File: config.mk
export PLATFORM = ihp-sg13g2
export DESIGN_NAME = l2_read_arbiter
export DESIGN_NICKNAME = d
export VERILOG_FILES = /design/src/rtl/l2_arb_pkg.sv /design/src/rtl/l2_arb_grant.sv /design/src/rtl/l2_read_arbiter.sv
export SDC_FILE = /design/constraint.sdc
export NUM_CORES = 1
export LEC_CHECK = 0
export BUFFER_PORTS_ARGS = -buffer_cell sg13g2_buf_2
export CAP_MARGIN = 20
export CORE_ASPECT_RATIO = 1.1
export CORE_UTILIZATION = 54
export CTS_BUF_LIST = sg13g2_buf_8
export CTS_CLUSTER_SIZE = 6
export DETAILED_ROUTE_END_ITERATION = 7
export GPL_ROUTABILITY_DRIVEN = 0
export GPL_TIMING_DRIVEN = 0
export PLACE_DENSITY_LB_ADDON = 0.1
export SLEW_MARGIN = 20
export SYNTH_ARGS = -nofsm -noshare
export SYNTH_HDL_FRONTEND = slang
export SYNTH_SLANG_ARGS = --single-unit
File: constraint.sdc
create_clock -name core_clk -period 1.88 [get_ports core_clk]
set_input_delay 0.188 -clock core_clk [delete_from_list [all_inputs] [get_ports core_clk]]
set_output_delay 0.188 -clock core_clk [all_outputs]
set_load 0.03 [all_outputs]
File: src/rtl/l2_arb_pkg.sv
// Shared types and helpers for the L2 read-port arbiter.
//   state_e  : grant FSM state (idle or current grant owner)
//   owner_e  : requester identity, also used as the in-flight read tag
//   L2_ARB_MAX_BURST : default burst limit under round-robin
//   sat_inc  : saturating increment for counters up to 64 bits wide
package l2_arb_pkg;

  typedef enum logic [1:0] {
    StIdle = 2'd0,
    StWei  = 2'd1,
    StAct  = 2'd2
  } state_e;

  typedef enum logic {
    OwnWei = 1'b0,
    OwnAct = 1'b1
  } owner_e;

  localparam int unsigned L2_ARB_MAX_BURST = 8;

  // Increment val, holding at the all-ones value of a width-bit counter.
  function automatic logic [63:0] sat_inc(input logic [63:0] val, input int unsigned width);
    logic [63:0] max_val;
    max_val = (width >= 64) ? '1 : ((64'd1 << width) - 64'd1);
    return (val >= max_val) ? max_val : val + 64'd1;
  endfunction

endpackage

File: src/rtl/l2_arb_grant.sv
// Grant FSM for the L2 read port: tracks the current owner, the burst length
// and the last owner, and produces a combinational one-hot grant.
//   clk_i, rst_i        : clock, synchronous active-high reset
//   prio_mode_i         : 0 = round-robin with bursts, 1 = weight always wins
//   wei_ready_i/act_ready_i : requests
//   wei_gnt_o/act_gnt_o : grants (never both, zero during reset)
module l2_arb_grant
  import l2_arb_pkg::*;
#(
  parameter int unsigned MAX_BURST = L2_ARB_MAX_BURST
) (
  input  logic clk_i,
  input  logic rst_i,
  input  logic prio_mode_i,
  input  logic wei_ready_i,
  input  logic act_ready_i,
  output logic wei_gnt_o,
  output logic act_gnt_o
);

  localparam int unsigned BurstW = (MAX_BURST > 1) ? $clog2(MAX_BURST) : 1;
  localparam logic [BurstW-1:0] BurstLast = BurstW'(MAX_BURST - 1);

  state_e              state_q, state_d;
  owner_e              last_q, last_d;
  logic [BurstW-1:0]   cnt_q, cnt_d;

  logic                gnt_any;
  owner_e              gnt_own;
  logic                cont;
  logic                other_ready;
  logic [BurstW-1:0]   cnt_eff;

  always_comb begin
    gnt_any     = 1'b0;
    gnt_own     = OwnWei;
    cont        = 1'b0;
    other_ready = 1'b0;
    cnt_eff     = '0;
    state_d     = StIdle;
    cnt_d       = '0;
    last_d      = last_q;

    if (wei_ready_i && act_ready_i) begin
      gnt_any = 1'b1;
      case (state_q)
        StWei:   gnt_own = OwnWei;
        // Priority mode lets weight pre-empt an activation burst at once.
        StAct:   gnt_own = prio_mode_i ? OwnWei : OwnAct;
        default: gnt_own = (prio_mode_i || last_q == OwnAct) ? OwnWei : OwnAct;
      endcase
    end else if (wei_ready_i) begin
      gnt_any = 1'b1;
      gnt_own = OwnWei;
    end else if (act_ready_i) begin
      gnt_any = 1'b1;
      gnt_own = OwnAct;
    end

    // A beat by a new owner (from idle or a same-cycle hand-over) starts a fresh burst.
    cont    = (state_q == StWei && gnt_own == OwnWei) || (state_q == StAct && gnt_own == OwnAct);
    cnt_eff = cont ? cnt_q : '0;
    other_ready = (gnt_own == OwnWei) ? act_ready_i : wei_ready_i;

    if (gnt_any) begin
      last_d = gnt_own;
      if (!prio_mode_i && other_ready && cnt_eff == BurstLast) begin
        state_d = (gnt_own == OwnWei) ? StAct : StWei;
        cnt_d   = '0;
      end else begin
        state_d = (gnt_own == OwnWei) ? StWei : StAct;
        // Hold at the limit so a late-arriving competitor is served on the next beat.
        cnt_d   = (cnt_eff == BurstLast) ? cnt_eff : cnt_eff + 1'b1;
      end
    end

    wei_gnt_o = !rst_i && gnt_any && (gnt_own == OwnWei);
    act_gnt_o = !rst_i && gnt_any && (gnt_own == OwnAct);
  end

  always_ff @(posedge clk_i) begin
    if (rst_i) begin
      state_q <= StIdle;
      cnt_q   <= '0;
      last_q  <= OwnAct;
    end else begin
      state_q <= state_d;
      cnt_q   <= cnt_d;
      last_q  <= last_d;
    end
  end

endmodule

File: src/rtl/l2_read_arbiter.sv
// Shares the single synchronous-read L2 SRAM port between the weight-fetch and
// activation-fetch requesters. Adds region bases, tags each read with its
// owner and routes the returning beat one cycle later.
//   core_clk, rst            : clock, synchronous active-high reset
//   prio_mode                : 0 = round-robin bursts, 1 = weight first
//   wei_base, act_base       : region base offsets
//   {wei,act}_buf_read_*     : requester ports (ready/addr in, gnt/valid/data out)
//   l2_read_en/addr/data     : SRAM port, data valid one cycle after en
//   wei_beats, act_beats     : saturating served-beat counters
module l2_read_arbiter
  import l2_arb_pkg::*;
#(
  parameter int unsigned DATA_W    = 64,
  parameter int unsigned ADDR_W    = 12,
  parameter int unsigned MAX_BURST = L2_ARB_MAX_BURST,
  parameter int unsigned CNT_W     = 16
) (
  input  logic              core_clk,
  input  logic              rst,
  input  logic              prio_mode,
  input  logic [ADDR_W-1:0] wei_base,
  input  logic [ADDR_W-1:0] act_base,
  input  logic              wei_buf_read_ready,
  input  logic [ADDR_W-1:0] wei_buf_read_addr,
  output logic              wei_buf_read_gnt,
  output logic              wei_buf_read_valid,
  output logic [DATA_W-1:0] wei_buf_read_data,
  input  logic              act_buf_read_ready,
  input  logic [ADDR_W-1:0] act_buf_read_addr,
  output logic              act_buf_read_gnt,
  output logic              act_buf_read_valid,
  output logic [DATA_W-1:0] act_buf_read_data,
  output logic              l2_read_en,
  output logic [ADDR_W-1:0] l2_read_addr,
  input  logic [DATA_W-1:0] l2_read_data,
  output logic [CNT_W-1:0]  wei_beats,
  output logic [CNT_W-1:0]  act_beats
);

  logic              valid_q;
  owner_e            tag_q;
  logic [DATA_W-1:0] wei_hold_q, act_hold_q;
  logic [CNT_W-1:0]  wei_beats_q, wei_beats_d;
  logic [CNT_W-1:0]  act_beats_q, act_beats_d;

  l2_arb_grant #(
    .MAX_BURST(MAX_BURST)
  ) u_grant (
    .clk_i      (core_clk),
    .rst_i      (rst),
    .prio_mode_i(prio_mode),
    .wei_ready_i(wei_buf_read_ready),
    .act_ready_i(act_buf_read_ready),
    .wei_gnt_o  (wei_buf_read_gnt),
    .act_gnt_o  (act_buf_read_gnt)
  );

  always_comb begin
    l2_read_en   = wei_buf_read_gnt | act_buf_read_gnt;
    // Sum is truncated to ADDR_W; region wrap-around is intended.
    l2_read_addr = wei_buf_read_gnt ? (wei_base + wei_buf_read_addr)
                                    : (act_base + act_buf_read_addr);

    // A beat returning while rst is high is dropped.
    wei_buf_read_valid = !rst && valid_q && (tag_q == OwnWei);
    act_buf_read_valid = !rst && valid_q && (tag_q == OwnAct);
    wei_buf_read_data  = wei_buf_read_valid ? l2_read_data : wei_hold_q;
    act_buf_read_data  = act_buf_read_valid ? l2_read_data : act_hold_q;

    wei_beats_d = wei_buf_read_valid ? CNT_W'(sat_inc(64'(wei_beats_q), CNT_W)) : wei_beats_q;
    act_beats_d = act_buf_read_valid ? CNT_W'(sat_inc(64'(act_beats_q), CNT_W)) : act_beats_q;

    wei_beats = wei_beats_q;
    act_beats = act_beats_q;
  end

  always_ff @(posedge core_clk) begin
    if (rst) begin
      valid_q     <= 1'b0;
      tag_q       <= OwnWei;
      wei_hold_q  <= '0;
      act_hold_q  <= '0;
      wei_beats_q <= '0;
      act_beats_q <= '0;
    end else begin
      valid_q     <= l2_read_en;
      tag_q       <= act_buf_read_gnt ? OwnAct : OwnWei;
      if (wei_buf_read_valid) wei_hold_q <= l2_read_data;
      if (act_buf_read_valid) act_hold_q <= l2_read_data;
      wei_beats_q <= wei_beats_d;
      act_beats_q <= act_beats_d;
    end
  end

endmodule

Word-level counts from Yosys, hierarchy flattened
Index checks and enable logic that the tools add are counted.
{ "totals": {"register_bits": 168, "latchBits": 0, "ram_bits": 0, "rom_bits": 0, "in_bits": 117, "out_inout_bits": 177, "memories": 0} }
{ "op_classes": {"addsub": 5, "n_mul": 0, "div": 0, "order_cmp": 2, "eq_ne": 3, "shifts": 0, "muxes": 20, "bitwise": 4, "reduce_logical": 17} }
{ "ops": {"columns": ["cell", "count"], "rows": [
  ["64-bit two-way mux", 2],
  ["16-bit by 1-bit adder with 16-bit output, second input constant", 2],
  ["16-bit >= comparator, second input constant", 2],
  ["16-bit two-way mux", 2],
  ["12-bit adder", 2],
  ["12-bit two-way mux", 1],
  ["1-bit logical AND", 11],
  ["1-bit two-way mux", 9],
  ["2-bit two-way mux", 3],
  ["3-bit two-way mux", 2],
  ["3-bit by 1-bit adder with 3-bit output, second input constant", 1],
  ["3-bit equality test, second input constant", 1],
  ["1-bit NOT", 3],
  ["3-bit OR reduction", 1],
  ["2-bit by 1-bit equality test with 1-bit output, second input constant", 1],
  ["2-bit equality test, second input constant", 1],
  ["1-bit logical NOT", 2],
  ["1-bit logical OR", 2],
  ["1-bit case mux with 2 select lines", 1],
  ["2-bit OR reduction", 1],
  ["1-bit OR", 1]
]} }

Longest topological paths before layout
Gate-level depths: netlist (run 1).
{ "logic_depth": {"word_depth": 11, "depth_mapped": 14} }

Hierarchy
From an unflattened synthesis (run 1), not the netlist that was laid out.
{ "hier_totals": {"cells_unflattened": 840, "area_unflattened_um2": 15745.2} }
{ "by_module_without_submodules": {"columns": ["module", "n_inst", "cells_per_inst", "area_per_inst_um2"], "rows": [
  ["l2_read_arbiter", 1, 796, 15110.2],
  ["l2_arb_grant", 1, 44, 635.0]
]} }

Worst setup path after synthesis (run 1)
Ideal clock, no wire load.
{ "synth_timing": {"path_kind": "input port to output port", "from": "input port act_buf_read_addr[2]", "to": "output port l2_read_addr[11]", "arrival_time_ns": 1.540, "required_time_ns": 1.692, "path_slack_ns": 0.152, "path_stages": 12, "n_path_buf": 2, "path_cell_list": "and2_1 buf_1 or2_1 o21ai_1 a22oi_1 nor4_1 o21ai_1 buf_1 a221oi_1 nor3_1 xnor2_1 o21ai_1"} }
{ "synth_via": {"elab_chain_len": 2} }
{ "synth_rtl": {"columns": ["item", "line_no", "rtl"], "rows": [
  ["start, declared", "l2_read_arbiter.sv:29", "input logic [ADDR_W-1:0] act_buf_read_addr,"],
  ["12-bit adder", "l2_read_arbiter.sv:62", ": (act_base + act_buf_read_addr);"],
  ["12-bit two-way mux", "l2_read_arbiter.sv:61", "l2_read_addr = wei_buf_read_gnt ? (wei_base + wei_buf_read_addr)"],
  ["end, declared", "l2_read_arbiter.sv:34", "output logic [ADDR_W-1:0] l2_read_addr,"]
]} }
Every way passes these cells.

Final worst setup path (run 1)
{ "layout_timing": {"from": "input port wei_buf_read_addr[0]", "to": "output port l2_read_addr[10]"} }
{ "layout_via": {"elab_chain_len": 2} }
{ "layout_rtl": {"columns": ["item", "line_no", "rtl"], "rows": [
  ["start, declared", "l2_read_arbiter.sv:24", "input logic [ADDR_W-1:0] wei_buf_read_addr,"],
  ["12-bit adder", "l2_read_arbiter.sv:61", null],
  ["12-bit two-way mux", "l2_read_arbiter.sv:61", null]
]} }
Every way passes these cells.

==> results.yml, run 1 <==
floorplan:
  die_width_um: 197.4
  tap_cells: 0
  placement_rows: 46
  ios: 294
  design.core.area_um2: 28130
  floorplan.initialDensity: 0.5572
  die_area_um2: 42180
  floorplan.die.height_um: 213.7
detailed_routing:
  metal4WireLength_um: 1007
  ant_nets: 0
  drtPass1Iterations: 4
  wl_metal3_um: 15330
  drt-initial-drc-count: 292
  via_count: 7154
  route.detailed.drc: 0
  wl_metal2_um: 20140
  drt-wirelength-per-cell_um: 26.14
  top_layer: "Metal5"
  post_drt_via_cell_ratio: 5.125
  wl_um: 36490
placement:
  dp.cells: 1317
  port_buffers: 283
  pre_cts_ws_ns: -0.3525
  dpl.hpwl_um: 28750
finish:
  area_delta_synth_final_pct: 37.33
  antennaDiodeCount: 0
  seq_area_um2: 8230
  stdcell_count: 1396
  fill_cells: 1207
  final_nets: 1507
  multi_input_comb_area_um2: 7024
  layout_commonest_cell: "sg13g2_buf_2"
  final_layout_size_suffix_gt1_frac: 0.2729
  layout_common_cells: "sg13g2_buf_2 (291), sg13g2_dfrbpq_1 (168), sg13g2_tiehi (168), sg13g2_and2_1 (143), sg13g2_mux2_1 (129)"
clocking:
  clkLatencyLatePin_ns: 0.30
  cts_buffers: 49
  tritoncts: "done"
  cts_max_path_buffers: 3
  htreeDepth: 5
  cts.root.buffer_cell: "sg13g2_buf_8"
  postCtsHoldBufs: 0
  cts_clk_pin_slew_worst_paths_ns: 0.02
  clkSinkCount: 168
timing:
  fin_setup_tns_ns: -0.07608
  clock-skew-final_ns: 0.005768
  max_freq_mhz: 520.4
  finalHoldViolCount: 0
  fanout_violations: 1
  final-max-slew-violation-count: 0
  max_slew.worst_pin.slew_ns: 0.2702
  final_min_period_over_clock_period: 1.022
  setup_slack_ns: -0.04173
  relSlewSlack: 0.8922
  setup_viol: 2
  setup_repair_after_global_routing_missed_its_margin: "true"
  final_period_minus_worst_setup_slack_ns: 1.922
  timing.hold.ws_ns: 0.1036
grt:
  global_route_wire_length_before_repair_um: 52670
  vias_in_the_first_global_route: 7365
  grt-ovfl-total: 0
  maximum_number_of_pins_on_one_net_before_global_route_repair: 17
  global_route.usage.total: 0.1109
  initial_antenna_violation_count: 0
hold_path:
  worst_hold_path.num_cells: 3
  timing.hold.worst.class: "in2reg"
status:
  failing_checks: "fanout limit, setup timing"
  outcome: "finished, violations left"
critical_path:
  worst_path_dominant_cell_family: "simple AND/OR/NAND/NOR gates"
  worst_path_max_delay_cell: "sg13g2_or3_1"
  worst-r2r-cell-count: 12
  crit_path_max_incr_delay_ns: 0.22
  cp-end-kind: "primary output"
  worstSetupPathDepth: 13
  critPathRequiredTime_ns: 1.69
  criticalPathCategory: "in2out"
  ordered_cell_list_for_the_critical_path: "buf_16 > nand4_1 > nand4_1 > or3_1 > buf_1 > a22oi_1 > nor4_2 > nor3_2 > nor2_2 > o21ai_1 > xnor2_1 > mux2_1 > buf_8"
  timing.critical_path.mode_cell: "sg13g2_nand4_1"
  worstPathMaxFanout: 6
  cp_num_buf_inv: 3
  cp.arrival_ns: 1.73
  cp-start-kind: "input pin"
logic_synthesis:
  number_of_synthesized_register_bits: 168
  yosys.cell_types.count: 32
  synthesized_cell_area_um2: 15670
  yosysWarningCount: 1
  synthCells: 831
  postSynthAreaPerCell_um2: 18.86
  share_of_the_yosys_chip_area_belonging_to_registers: 0.5252
  dominantRegCellSynth: "sg13g2_dfrbpq_1"
power:
  irDropWorstVdd_mv: 3.171
  static-leakage-power_nw: 568.9
  p_per_area_nw_per_um2: 416.7
  power_w: 0.008968
run:
  drv_cap: 0
cell type report:
| type | count | area share |
|---|---|---|
| clock inverters | 8 | 0.002023 |
| inverters | 13 | 0.003541 |
| plain buffers | 54 | 0.02681 |
| clock buffers | 49 | 0.05371 |
| tie cells | 168 | 0.05666 |
| multi-input cells | 593 | 0.3264 |
| repair buffers | 343 | 0.1485 |
| flip-flops and latches | 168 | 0.3824 |
cells in the mapped netlist (7+ instances only):
cell type          n  share of area
sg13g2_nor4_1      7         0.0049
sg13g2_and2_1    143          0.083
sg13g2_mux2_1    129           0.15
sg13g2_nand2_1    38          0.018
sg13g2_nor3_1      7         0.0041
sg13g2_buf_1      48          0.022
sg13g2_nor2b_1     9         0.0052
sg13g2_nor2_1     33          0.015
sg13g2_dfrbpq_1  168           0.53
sg13g2_or2_1      11         0.0064
sg13g2_nand3_1    25          0.014
sg13g2_xnor2_1    39          0.036
sg13g2_inv_1      13         0.0045
sg13g2_a21oi_1    49          0.028
sg13g2_xor2_1     23          0.021
sg13g2_nand4_1    12         0.0083
sg13g2_o21ai_1    29          0.017
kinds of logic after synthesis:
kind of cell / count (synthesis) / share of synthesized area
buffers and inverters: 69 / 0.03265
AND/OR/NAND/NOR: 310 / 0.1787
flip-flops: 168 / 0.5252
other: 1 / 0.0004631
AO/OA/AOI/OAI: 92 / 0.05626
multiplexers: 129 / 0.1494
XOR/XNOR: 62 / 0.05743
flip-flops by register name, indices dropped and copies added, names as in the netlist:
signal / count
u_grant.last_q: 1
tag_q: 1
valid_q: 1
wei_hold_q: 64
u_grant.cnt_q: 3
act_beats: 16
u_grant.state_q: 2
act_hold_q: 64
wei_beats: 16
what timing repair did:
| action | CTS | global route |
|---|---|---|
| setup buffers | 5 | 23 |
| resized for setup | 25 | 44 |
| endpoints found under the setup margin | 71 | 86 |
| pin swaps | 4 | 30 |
| endpoints found under the hold margin | 0 | 0 |
through the flow:
stage	instance area, um2	util
6_report	21520	0.7651
5_1_grt	21520	0.7651
3_5_place_dp	19710	0.7008
2_1_floorplan	16880	-
3_3_place_gp	19450	0.6915
4_1_cts	21040	0.7480
per-layer routing:
metal   vias to the layer above  GRT usage
Metal4                        6   0.002221
Metal3                      150     0.1699
Metal1                     3894          -
Metal2                     3104     0.2845
Metal5                        -          0
report_power, final:
group | switching, W | internal, W | total [W]
clock network | 0.00105 | 0.00192 | 0.00297
logic | 0.000586 | 0.000446 | 0.00103
registers | 0.0000171 | 0.00495 | 0.00496
final timing paths:
check	endpoint	slack (ns)	start
worst max register to register	wei_beats[13]$_SDFFE_PP0P_	0.18	valid_q$_SDFF_PP0_
worst min register to register	act_beats[0]$_SDFFE_PP0P_	0.30	act_beats[0]$_SDFFE_PP0P_
worst max-delay path	l2_read_addr[10]	-0.04	wei_buf_read_addr[0]
worst min-delay path	u_grant.last_q$_SDFFE_PP1P_	0.10	rst
worst register-to-register path: cells and delay by family, from the launching register on:
family                 cells  stage delay (ns)
DFF                        1             0.16
and+or+nand+nor            8             1.05
buffers and inverters      2             0.20
AOI/OAI and AO/OA          2             0.19
Note: power is estimated with default switching activity, not from simulation.
==> run 2, diff against run 1 <==
PLACE_DENSITY = 0.84   (was default)
PLACE_DENSITY_LB_ADDON = default   (was 0.1)
==> run 2 against run 1 <==
  * The flow still finishes with violations (fanout limit, setup timing)
  * Clock power about the same
  * Maximum frequency decreased by 4.6%
  * Sequential share of layout area is 0.087 points lower
  * Die area stayed put
  * Via count is 3.3% higher
  * Sequential cell count did not move
  * Clock skew is essentially flat
  * Hold slack improved by 0.0011 ns
  * Critical path type unchanged
  * Global-route usage increased by 0.58 points
  * Largest cell class unchanged
  * Non-clock buffer count up 6
  * Register-to-register slack about the same
==> results.yml, run 2 (synthesized netlist as in run 1, its figures left out) <==
floorplan:
  tap_cells: 0
  floorplan.die.height_um: 213.7
  design.core.area_um2: 28130
  ios: 294
  placement_rows: 46
  die_area_um2: 42180
  die_width_um: 197.4
  floorplan.initialDensity: 0.5572
grt:
  global_route.usage.total: 0.1167
  global_route_wire_length_before_repair_um: 55490
  maximum_number_of_pins_on_one_net_before_global_route_repair: 17
  vias_in_the_first_global_route: 7565
  grt-ovfl-total: 0
  initial_antenna_violation_count: 0
clocking:
  cts.root.buffer_cell: "sg13g2_buf_8"
  cts_clk_pin_slew_worst_paths_ns: 0.03
  cts_buffers: 49
  clkSinkCount: 168
  htreeDepth: 5
  clkLatencyLatePin_ns: 0.31
  cts_max_path_buffers: 3
  tritoncts: "done"
power:
  irDropWorstVdd_mv: 4.940
  p_per_area_nw_per_um2: 417.5
  static-leakage-power_nw: 574.6
detailed_routing:
  via_count: 7388
  drtPass1Iterations: 5
  wl_um: 38240
  drt-wirelength-per-cell_um: 27.28
  ant_nets: 0
  drt-initial-drc-count: 397
  post_drt_via_cell_ratio: 5.270
  route.detailed.drc: 0
critical_path:
  worstPathMaxFanout: 6
  worst_path_max_delay_cell: "sg13g2_nand4_1"
  crit_path_max_incr_delay_ns: 0.17
  critPathRequiredTime_ns: 1.69
  cp-start-kind: "input pin"
  cp.arrival_ns: 1.83
  ordered_cell_list_for_the_critical_path: "buf_8 > nand3_1 > nand4_1 > buf_1 > buf_1 > buf_1 > buf_1 > buf_1 > buf_1 > buf_1 > buf_1 > buf_1 > buf_1 > buf_1 > buf_1 > buf_1 > or2_1 > xnor2_1 > a21oi_1 > buf_2"
  timing.critical_path.mode_cell: "sg13g2_buf_1"
  cp-end-kind: "primary output"
  worst_path_dominant_cell_family: "buffers and inverters"
  criticalPathCategory: "in2out"
  cp_num_buf_inv: 15
timing:
  final_period_minus_worst_setup_slack_ns: 2.015
  clock-skew-final_ns: 0.006266
  finalHoldViolCount: 0
  final-max-slew-violation-count: 0
  max_slew.worst_pin.slew_ns: 0.3158
  final_min_period_over_clock_period: 1.072
  setup_repair_after_global_routing_missed_its_margin: "true"
  max_freq_mhz: 496.2
  fanout_violations: 1
  setup_slack_ns: -0.1351
  relSlewSlack: 0.8741
  setup_viol: 5
status:
  failing_checks: "fanout limit, setup timing"
  outcome: "finished, violations left"
finish:
  layout_top_registers: "act_hold_q x64, wei_hold_q x64"
  antennaDiodeCount: 0
  layout_common_cells: "sg13g2_buf_2 (291), sg13g2_dfrbpq_1 (168), sg13g2_tiehi (168), sg13g2_and2_1 (143), sg13g2_mux2_1 (129)"
  layout_commonest_cell: "sg13g2_buf_2"
  fill_cells: 1168
  final_nets: 1513
  fin_area_um2: 21570
  multi_input_comb_area_um2: 7007
  seq_area_um2: 8230
  area_delta_synth_final_pct: 37.64
  stdcell_count: 1402
  post_route_core_utilization: 0.7669
  final_layout_size_suffix_gt1_frac: 0.2725
placement:
  dp.cells: 1317
  dpl.hpwl_um: 29040
  dpl-instance-area_um2: 19710
  port_buffers: 283
hold_path:
  timing.hold.worst.class: "in2reg"
run:
  drv_cap: 0
run 2: changes by cell type in the layout (fill, tap and decap cells not counted):
cell,change
sg13g2_nor4_1,+1
sg13g2_a21oi_1,+1
sg13g2_a21oi_2,-1
sg13g2_buf_1,+3
sg13g2_nor4_2,-1
sg13g2_buf_4,+3
run 2: power by group:
part | internal (W) | total [W] | switching, W
registers | 0.00495 | 0.00497 | 0.0000181
logic | 0.000449 | 0.00106 | 0.000608
clock network | 0.00192 | 0.00298 | 0.00106
run 2: stage by stage:
step	TNS [ns]	worst slack, ns	hold WS, ns	power (W)
6_report	-0.4558	-0.1351	0.1047	0.009005
5_1_grt	-1.092	-0.2592	0.08362	0.009267
4_1_cts	-0.06211	-0.03623	0.08741	0.008976
3_5_place_dp	-2.198	-0.1604	0.3035	0.005955
3_3_place_gp	-0.1504	-0.1133	0.2950	0.005921
2_1_floorplan	0	0.1519	0.2779	0.005598
run 2: path summary, 6_finish.rpt:
kind	slack (ns)	from	endpoint	depth (start not counted)
setup / recovery	-0.14	wei_base[1]	l2_read_addr[3]	20
hold reg to reg	0.31	act_beats[0]$_SDFFE_PP0P_	act_beats[0]$_SDFFE_PP0P_	2
hold / removal	0.10	rst	u_grant.last_q$_SDFFE_PP1P_	3
setup reg to reg	0.17	valid_q$_SDFF_PP0_	act_beats[9]$_SDFFE_PP0P_	13
run 2: layout make-up:
type,instances,area share
inverters,13,0.003533
clock inverters,8,0.002019
flip-flops and latches,168,0.3816
repair buffers,349,0.1512
tie cells,168,0.05653
plain buffers,54,0.02675
clock buffers,49,0.05358
multi-input cells,593,0.3249
run 2: timing repair:
action                                  4_1_cts  5_1_grt
setup buffers                                23       13
resized for setup                            44       27
pin swaps                                    20       20
hold buffers                                  0        0
endpoints found under the setup margin       79       73
run 2: worst min-delay path: stages:
cell and delay, ns:
sg13g2_buf_4 0.07, sg13g2_a21oi_1 0.05, sg13g2_nand2_1 0.06
run 2: per-layer routing:
metal	GRT usage	vias to the layer above	wire (um)
Metal1	-	3916	-
Metal2	0.3033	3281	20980
Metal3	0.1772	189	16160
Metal4	0.0002115	2	1078
Metal5	0	-	22
